File: config.mk
export PLATFORM = asap7
export DESIGN_NAME = sram_arbiter_rr
export DESIGN_NICKNAME = d
export VERILOG_FILES = /design/src/rtl/sram_arbiter_rr_pkg.sv /design/src/rtl/sram_arbiter_rr_pick.sv /design/src/rtl/sram_arbiter_rr.sv
export SDC_FILE = /design/constraint.sdc
export NUM_CORES = 1
export LEC_CHECK = 0
export ABC_AREA = 1
export BUFFER_PORTS_ARGS = -buffer_cell BUFx2_ASAP7_75t_R
export CAP_MARGIN = 20
export CORE_MARGIN = 0.5
export CORE_UTILIZATION = 53
export CORNER = TC
export CTS_CLUSTER_DIAMETER = 40
export CTS_CLUSTER_SIZE = 30
export DETAILED_ROUTE_END_ITERATION = 6
export PLACE_DENSITY = 0.81
export SYNTH_ARGS = -nofsm -noshare
export SYNTH_HDL_FRONTEND = slang
export SYNTH_HIERARCHICAL = 1
export SYNTH_MINIMUM_KEEP_SIZE = 0
export SYNTH_SLANG_ARGS = --single-unit
File: constraint.sdc
# times in ps, capacitances in fF
create_clock -name clk -period 560 [get_ports clk]
set_input_delay 168 -clock clk [delete_from_list [all_inputs] [get_ports clk]]
set_output_delay 168 -clock clk [all_outputs]
set_load 2 [all_outputs]
File: src/rtl/sram_arbiter_rr_pkg.sv
// Shared constants, init-clear state encodings and pointer helper
// for the round-robin ZBT SRAM arbiter.
package sram_arbiter_rr_pkg;

   localparam logic SRAM_ARB_BW_ON  = 1'b0;
   localparam logic SRAM_ARB_BW_OFF = 1'b1;

   localparam int RD_LATENCY_MIN = 2;
   localparam int RD_LATENCY_MAX = 6;

   typedef enum logic [1:0] {
      INIT_IDLE  = 2'd0,
      INIT_CLEAR = 2'd1,
      INIT_DONE  = 2'd2
   } init_state_e;

   function automatic int rr_next(input int idx, input int n);
      return (idx + 1 >= n) ? 0 : idx + 1;
   endfunction

endpackage

File: src/rtl/sram_arbiter_rr_pick.sv
// Rotating-priority encoder: first requester at or after rr_ptr,
// modulo NUM_PORTS; one-hot grant plus its index.
module sram_arbiter_rr_pick #(
   parameter int NUM_PORTS = 4,
   parameter int IDX_W     = 2
) (
   input  logic [NUM_PORTS-1:0] req,
   input  logic [IDX_W-1:0]     rr_ptr,
   output logic [NUM_PORTS-1:0] gnt,
   output logic [IDX_W-1:0]     gnt_idx,
   output logic                 gnt_vld
);

   // scan ports starting at the pointer and take the first request
   always_comb begin
      int p;
      p       = 0;
      gnt     = '0;
      gnt_idx = '0;
      gnt_vld = 1'b0;
      for (int k = 0; k < NUM_PORTS; k++) begin
         p = int'(rr_ptr) + k;
         if (p >= NUM_PORTS) p = p - NUM_PORTS;
         if (!gnt_vld && req[p]) begin
            gnt_vld = 1'b1;
            gnt[p]  = 1'b1;
            gnt_idx = IDX_W'(p);
         end
      end
   end

endmodule

File: src/rtl/sram_arbiter_rr.sv
// N-port round-robin arbiter for a ZBT SRAM with pipelined read return.
// Optional post-reset memory clear: define SRAM_ARB_INIT_EN.
module sram_arbiter_rr
   import sram_arbiter_rr_pkg::*;
#(
   parameter int SRAM_ADDR_WIDTH = 19,
   parameter int SRAM_DATA_WIDTH = 36,
   parameter int NUM_PORTS       = 4,
   parameter int RD_LATENCY      = 3,
   parameter logic [SRAM_DATA_WIDTH-1:0] INIT_PATTERN = '0
) (
   input  logic                                 clk,
   input  logic                                 reset_L,
   input  logic [NUM_PORTS-1:0]                 req,
   input  logic [NUM_PORTS-1:0]                 rd_wr_L,
   input  logic [NUM_PORTS*SRAM_ADDR_WIDTH-1:0] addr,
   input  logic [NUM_PORTS*SRAM_DATA_WIDTH-1:0] wr_data,
   output logic [NUM_PORTS-1:0]                 ack,
   output logic [NUM_PORTS-1:0]                 rd_vld,
   output logic [SRAM_DATA_WIDTH-1:0]           rd_data,
   output logic [SRAM_ADDR_WIDTH-1:0]           sram_addr,
   output logic                                 sram_we,
   output logic [SRAM_DATA_WIDTH/9-1:0]         sram_bw,
   output logic [SRAM_DATA_WIDTH-1:0]           sram_wr_data,
   input  logic [SRAM_DATA_WIDTH-1:0]           sram_rd_data,
   output logic                                 sram_tri_en,
   output logic                                 enable
);

   localparam int AW    = SRAM_ADDR_WIDTH;
   localparam int DW    = SRAM_DATA_WIDTH;
   localparam int BW    = SRAM_DATA_WIDTH / 9;
   localparam int IDX_W = (NUM_PORTS > 1) ? $clog2(NUM_PORTS) : 1;
   localparam int RDL   =
      (RD_LATENCY < RD_LATENCY_MIN) ? RD_LATENCY_MIN :
      (RD_LATENCY > RD_LATENCY_MAX) ? RD_LATENCY_MAX : RD_LATENCY;

   logic [NUM_PORTS-1:0] gnt;
   logic [IDX_W-1:0]     gnt_idx;
   logic                 gnt_vld;

   logic [NUM_PORTS-1:0] ack_q, ack_d;
   logic [IDX_W-1:0]     rr_ptr_q, rr_ptr_d;
   logic [AW-1:0]        sram_addr_q, sram_addr_d;
   logic                 sram_we_q, sram_we_d;
   logic [BW-1:0]        sram_bw_q, sram_bw_d;
   logic                 wr0_q, wr0_d, wr1_q, wr1_d;
   logic [DW-1:0]        wd0_q, wd0_d, wd1_q, wd1_d;
   logic                 tri_en_q, tri_en_d;
   logic [DW-1:0]        sram_wr_data_q, sram_wr_data_d;
   logic [NUM_PORTS-1:0] rd_pipe_q [RDL];
   logic [NUM_PORTS-1:0] rd_pipe_d [RDL];
   logic [NUM_PORTS-1:0] rd_vld_q, rd_vld_d;
   logic [DW-1:0]        rd_data_q, rd_data_d;
   logic                 enable_q, enable_d;

   logic                 clr_wr;
   logic [AW-1:0]        clr_addr;

   sram_arbiter_rr_pick #(
      .NUM_PORTS (NUM_PORTS),
      .IDX_W     (IDX_W)
   ) u_pick (
      .req     (req),
      .rr_ptr  (rr_ptr_q),
      .gnt     (gnt),
      .gnt_idx (gnt_idx),
      .gnt_vld (gnt_vld)
   );

`ifdef SRAM_ARB_INIT_EN
   init_state_e   state_q, state_d;
   logic [AW-1:0] clr_addr_q, clr_addr_d;

   assign clr_addr = clr_addr_q;

   // clear walk: one INIT_PATTERN write per cycle, then open service
   always_comb begin
      state_d    = state_q;
      clr_addr_d = clr_addr_q;
      clr_wr     = 1'b0;
      enable_d   = enable_q;
      unique case (state_q)
         INIT_IDLE: state_d = INIT_CLEAR;
         INIT_CLEAR: begin
            clr_wr     = 1'b1;
            clr_addr_d = clr_addr_q + AW'(1);
            if (&clr_addr_q) state_d = INIT_DONE;
         end
         INIT_DONE: enable_d = 1'b1;
         default: state_d = INIT_IDLE;
      endcase
   end

   // clear FSM state register
   always_ff @(posedge clk or negedge reset_L) begin
      if (!reset_L) begin
         state_q    <= INIT_IDLE;
         clr_addr_q <= '0;
      end else begin
         state_q    <= state_d;
         clr_addr_q <= clr_addr_d;
      end
   end
`else
   assign clr_wr   = 1'b0;
   assign clr_addr = '0;
   assign enable_d = 1'b1;
`endif

   // grant, SRAM control pins, write-data delay and read-valid pipe
   always_comb begin
      int sel;
      sel            = int'(gnt_idx);
      ack_d          = '0;
      rr_ptr_d       = rr_ptr_q;
      sram_addr_d    = sram_addr_q;
      sram_we_d      = 1'b1;
      sram_bw_d      = {BW{SRAM_ARB_BW_OFF}};
      wr0_d          = 1'b0;
      wd0_d          = wd0_q;
      wr1_d          = wr0_q;
      wd1_d          = wd0_q;
      tri_en_d       = wr1_q;
      sram_wr_data_d = wd1_q;
      rd_pipe_d[0]   = '0;
      for (int k = 1; k < RDL; k++) rd_pipe_d[k] = rd_pipe_q[k-1];
      rd_vld_d       = rd_pipe_q[RDL-1];
      rd_data_d      = (|rd_pipe_q[RDL-1]) ? sram_rd_data : rd_data_q;
      if (clr_wr) begin
         sram_addr_d = clr_addr;
         sram_we_d   = 1'b0;
         sram_bw_d   = {BW{SRAM_ARB_BW_ON}};
         wr0_d       = 1'b1;
         wd0_d       = INIT_PATTERN;
      end else if (enable_q && gnt_vld) begin
         ack_d       = gnt;
         rr_ptr_d    = IDX_W'(rr_next(sel, NUM_PORTS));
         sram_addr_d = addr[sel*AW +: AW];
         if (rd_wr_L[sel]) begin
            rd_pipe_d[0] = gnt;
         end else begin
            sram_we_d = 1'b0;
            sram_bw_d = {BW{SRAM_ARB_BW_ON}};
            wr0_d     = 1'b1;
            wd0_d     = wr_data[sel*DW +: DW];
         end
      end
   end

   // datapath registers; reset drops any in-flight read
   always_ff @(posedge clk or negedge reset_L) begin
      if (!reset_L) begin
         ack_q          <= '0;
         rr_ptr_q       <= '0;
         sram_addr_q    <= '0;
         sram_we_q      <= 1'b1;
         sram_bw_q      <= {BW{SRAM_ARB_BW_OFF}};
         wr0_q          <= 1'b0;
         wr1_q          <= 1'b0;
         wd0_q          <= '0;
         wd1_q          <= '0;
         tri_en_q       <= 1'b0;
         sram_wr_data_q <= '0;
         for (int k = 0; k < RDL; k++) rd_pipe_q[k] <= '0;
         rd_vld_q       <= '0;
         rd_data_q      <= '0;
         enable_q       <= 1'b0;
      end else begin
         ack_q          <= ack_d;
         rr_ptr_q       <= rr_ptr_d;
         sram_addr_q    <= sram_addr_d;
         sram_we_q      <= sram_we_d;
         sram_bw_q      <= sram_bw_d;
         wr0_q          <= wr0_d;
         wr1_q          <= wr1_d;
         wd0_q          <= wd0_d;
         wd1_q          <= wd1_d;
         tri_en_q       <= tri_en_d;
         sram_wr_data_q <= sram_wr_data_d;
         for (int k = 0; k < RDL; k++) rd_pipe_q[k] <= rd_pipe_d[k];
         rd_vld_q       <= rd_vld_d;
         rd_data_q      <= rd_data_d;
         enable_q       <= enable_d;
      end
   end

   assign ack          = ack_q;
   assign rd_vld       = rd_vld_q;
   assign rd_data      = rd_data_q;
   assign sram_addr    = sram_addr_q;
   assign sram_we      = sram_we_q;
   assign sram_bw      = sram_bw_q;
   assign sram_wr_data = sram_wr_data_q;
   assign sram_tri_en  = tri_en_q;
   assign enable       = enable_q;

endmodule

==> summary.md <==
| Metric | Value |
|---|---|
| DR iter-0 viols | 201 |
| CTS tree | built |
| CORE AREA | 281 um^2 |
| Share of the yosys chip area belonging to registers | 0.478 |
| Ant. Diodes | 0 |
| DR pass1 iterations | 4 |
| Largest net degree at the start of global routing | 85 |
| Clock sink count | 190 |
| Layout fillers | approximately 1500 |
| Clock slew at reported path FFs | 20 ps |
| Row count | 62 |
| Post-synthesis cell type count | 28 |
| Layout overhead on the synthesized area | 27.7% |
| TNS Setup | 0 ps |
| Vias | 10707 |
| CP Max Fanout | 38 |
| Area of the die | 319 um^2 |
| Chip width | 17.9 um |
| Register area | a little over 70 um^2 |
| Crit path launch type | flop |
| Hold slack | ~40 ps |
| Max transition margin | 0.201 |
| Max H-tree Level | 4 |
| Pins over their slew limit | 0 |
| #FFs+latches synth | 190 |
| Top post-synthesis cells by area | DFFASRHQNx1 (48%), OAI21x1 (11%), OA21x2 (6.4%) |
| IO Count | between 300 and 400 |
| Mapped Area | 151 um^2 |
| Overall routed net length | 3040 um |
| Crit path kind | flop to flop |
| Final Core Density | 0.684 |
| Total CTS buffers | 17 |
| Synth area leader | DFFASRHQNx1 |
| Post-CTS Setup Repair Bufs | 0 |
| Worst Hold Class | flop to flop |
| Final ANT Viol Nets | 0 |
| Synth top cells by count | INVx1 (195), DFFASRHQNx1 (190), OAI21x1 (137) |
| Post-route clock skew | 7.74 ps |
| GPL Wtd Cong | 0.573 |
| Max-cap violation count | 0 |
| Mean Syn Cell Area | 0.144 um^2 |
| Clock root cell | BUFx4 |
| Worst Tran Pin Value | approximately 260 ps |
| Total grt overflow | 0 |
| Share of layout cells above drive strength 1 | 0.377 |
| Post-synthesis async set-or-reset flop share | 1.00 |
| Hold-fix buffers at CTS | 0 |
| Most frequent cell after synthesis | INVx1 |
| FMAX | 1.96 GHz |
| Final min period | 509 ps |
| Hpwl dp | 2390 um |
| I/O Buffers | 371 |
| Status | complete, no violations |
| Clock Tree Buf Depth | 2 |
| Setup violators final | 0 |
| Residual DRC | 0 |
| Arr. time, crit path | 573 ps |
| Ys flop type | DFFASRHQNx1 |
| Delay-heaviest family, CP | buffers and inverters |
| Die H | 17.9 um |
| Vias in the first global route | 10600 |
| Routed wire per std cell | between 1.5 and 2 um |
| Endpoints failing hold | 0 |
| RSZ-0062 raised after global routing | false |
| Area of the multi-input gates | 63.1 um^2 |
| Slowest CP cell | INVx1 |
| Post_cts resized | 0 |
| Total GRT Usage | 0.118 |
| First-pass GRT wire length | 4930 um |
| WP data required | roughly 620 ps |
| Cells after Synth | 1043 |
| Nets | 1849 |
| Crit path cell chain | INVx1, BUFx3, NOR2x1, OAI21x1, AOI21x1, BUFx3, NAND3x1, NAND3x1, INVx3, BUFx6f, OAI21x1, OAI22x1, NAND2x2, NAND2x2 |
| Vias/cell | ~6.2 |
| Final worst-path cycle share | 0.909 |
| Crit. End Element | flop |
| Clock Latency Late Sink | 87 ps |
| Starting Density | 0.536 |
| Top-area cell type share of the netlist area | 0.478 |
| Synth Warn # | 33 |
| Worst path bufs/invs | 5 |
| Slowest stage delay, CP | 66 ps |
metrics by stage:
step	worst slack, ps	instance area (um^2)	instances
after floorplan	74.2	159	1233
after global placement	22.8	186	1688
after detailed placement	17.7	186	1688
after CTS	57.8	192	1718
after global routing	33.2	192	1718
final	50.9	192	1718
per-layer routing:
layer / GRT usage / wire, um
M7: 0 / 0
M6: 0 / 6
M5: 0.0405 / 178
M4: 0.0470 / 317
M3: 0.253 / 1560
M2: 0.242 / 979
placed cells by master, fill, tap and decap left out, drive strengths merged:
master,count
AO21,2
NAND2,125
DFFASRHQN,190
AND2,27
AOI21,26
NOR3,2
CKINVDC,5
AND3,5
XNOR2,2
TIEHI,191
AND4,1
BUF,417
XOR2,1
NOR2,108
NAND3,14
OAI22,37
OA21,94
INV,210
OAI21,137
worst paths after layout:
path | from | to | slack [ps] | cells after the start
worst max-delay path | rr_ptr_q[0] | wd0_q[23] | 51 | 14
worst min-delay path | sram_wr_data_d[10] | sram_wr_data[10] | 41 | 1
worst max register to register | rr_ptr_q[0] | wd0_q[23] | 51 | 14
worst min register to register | sram_wr_data_d[10] | sram_wr_data[10] | 41 | 1
max in group asynchronous | reset_L | sram_bw[2] | 326 | 1
min in group asynchronous | reset_L | sram_addr[11] | 83 | 1
logic make-up (layout without fill, tap and decap cells):
family	count (synthesis)	after routing	synth area share
AO/OA/AOI/OAI	296	296	0.227
AND/OR/NAND/NOR	282	282	0.188
buffers and inverters	271	632	0.103
flip-flops	190	190	0.478
XOR/XNOR	3	3	0.00339
other	1	191	0.000290
cell type report:
type                            instances  share of cell area
Clock inverter                         13              0.0131
Multi-Input combinational cell        581               0.328
Clock buffer                           17              0.0175
Timing Repair Buffer                  400               0.158
Inverter                              202              0.0468
Tap cell                              124              0.0188
Sequential cell                       190               0.374
Tie cell                              191              0.0434
flip-flops by register name (all words and copies together), names as in the netlist:
register / count
wr0_q: 1
sram_tri_en: 1
sram_bw: 1
rr_ptr_q: 2
wd0_q: 36
rd_vld_d: 4
ack: 4
rd_data: 36
sram_wr_data_d: 36
sram_addr: 19
sram_wr_data: 36
enable: 1
rd_pipe_d: 8
tri_en_d: 1
rd_vld: 4
worst reg2reg max path, delay by kind of cell (launching register included):
family / cells / stage delay [ps]
AOI/OAI and AO/OA: 4 / 129
buffers and inverters: 5 / 211
DFF: 1 / 56
and+or+nand+nor: 5 / 91
Power is not shown: default switching activity piles up to over one toggle a cycle in this logic, so the estimate is an artifact.
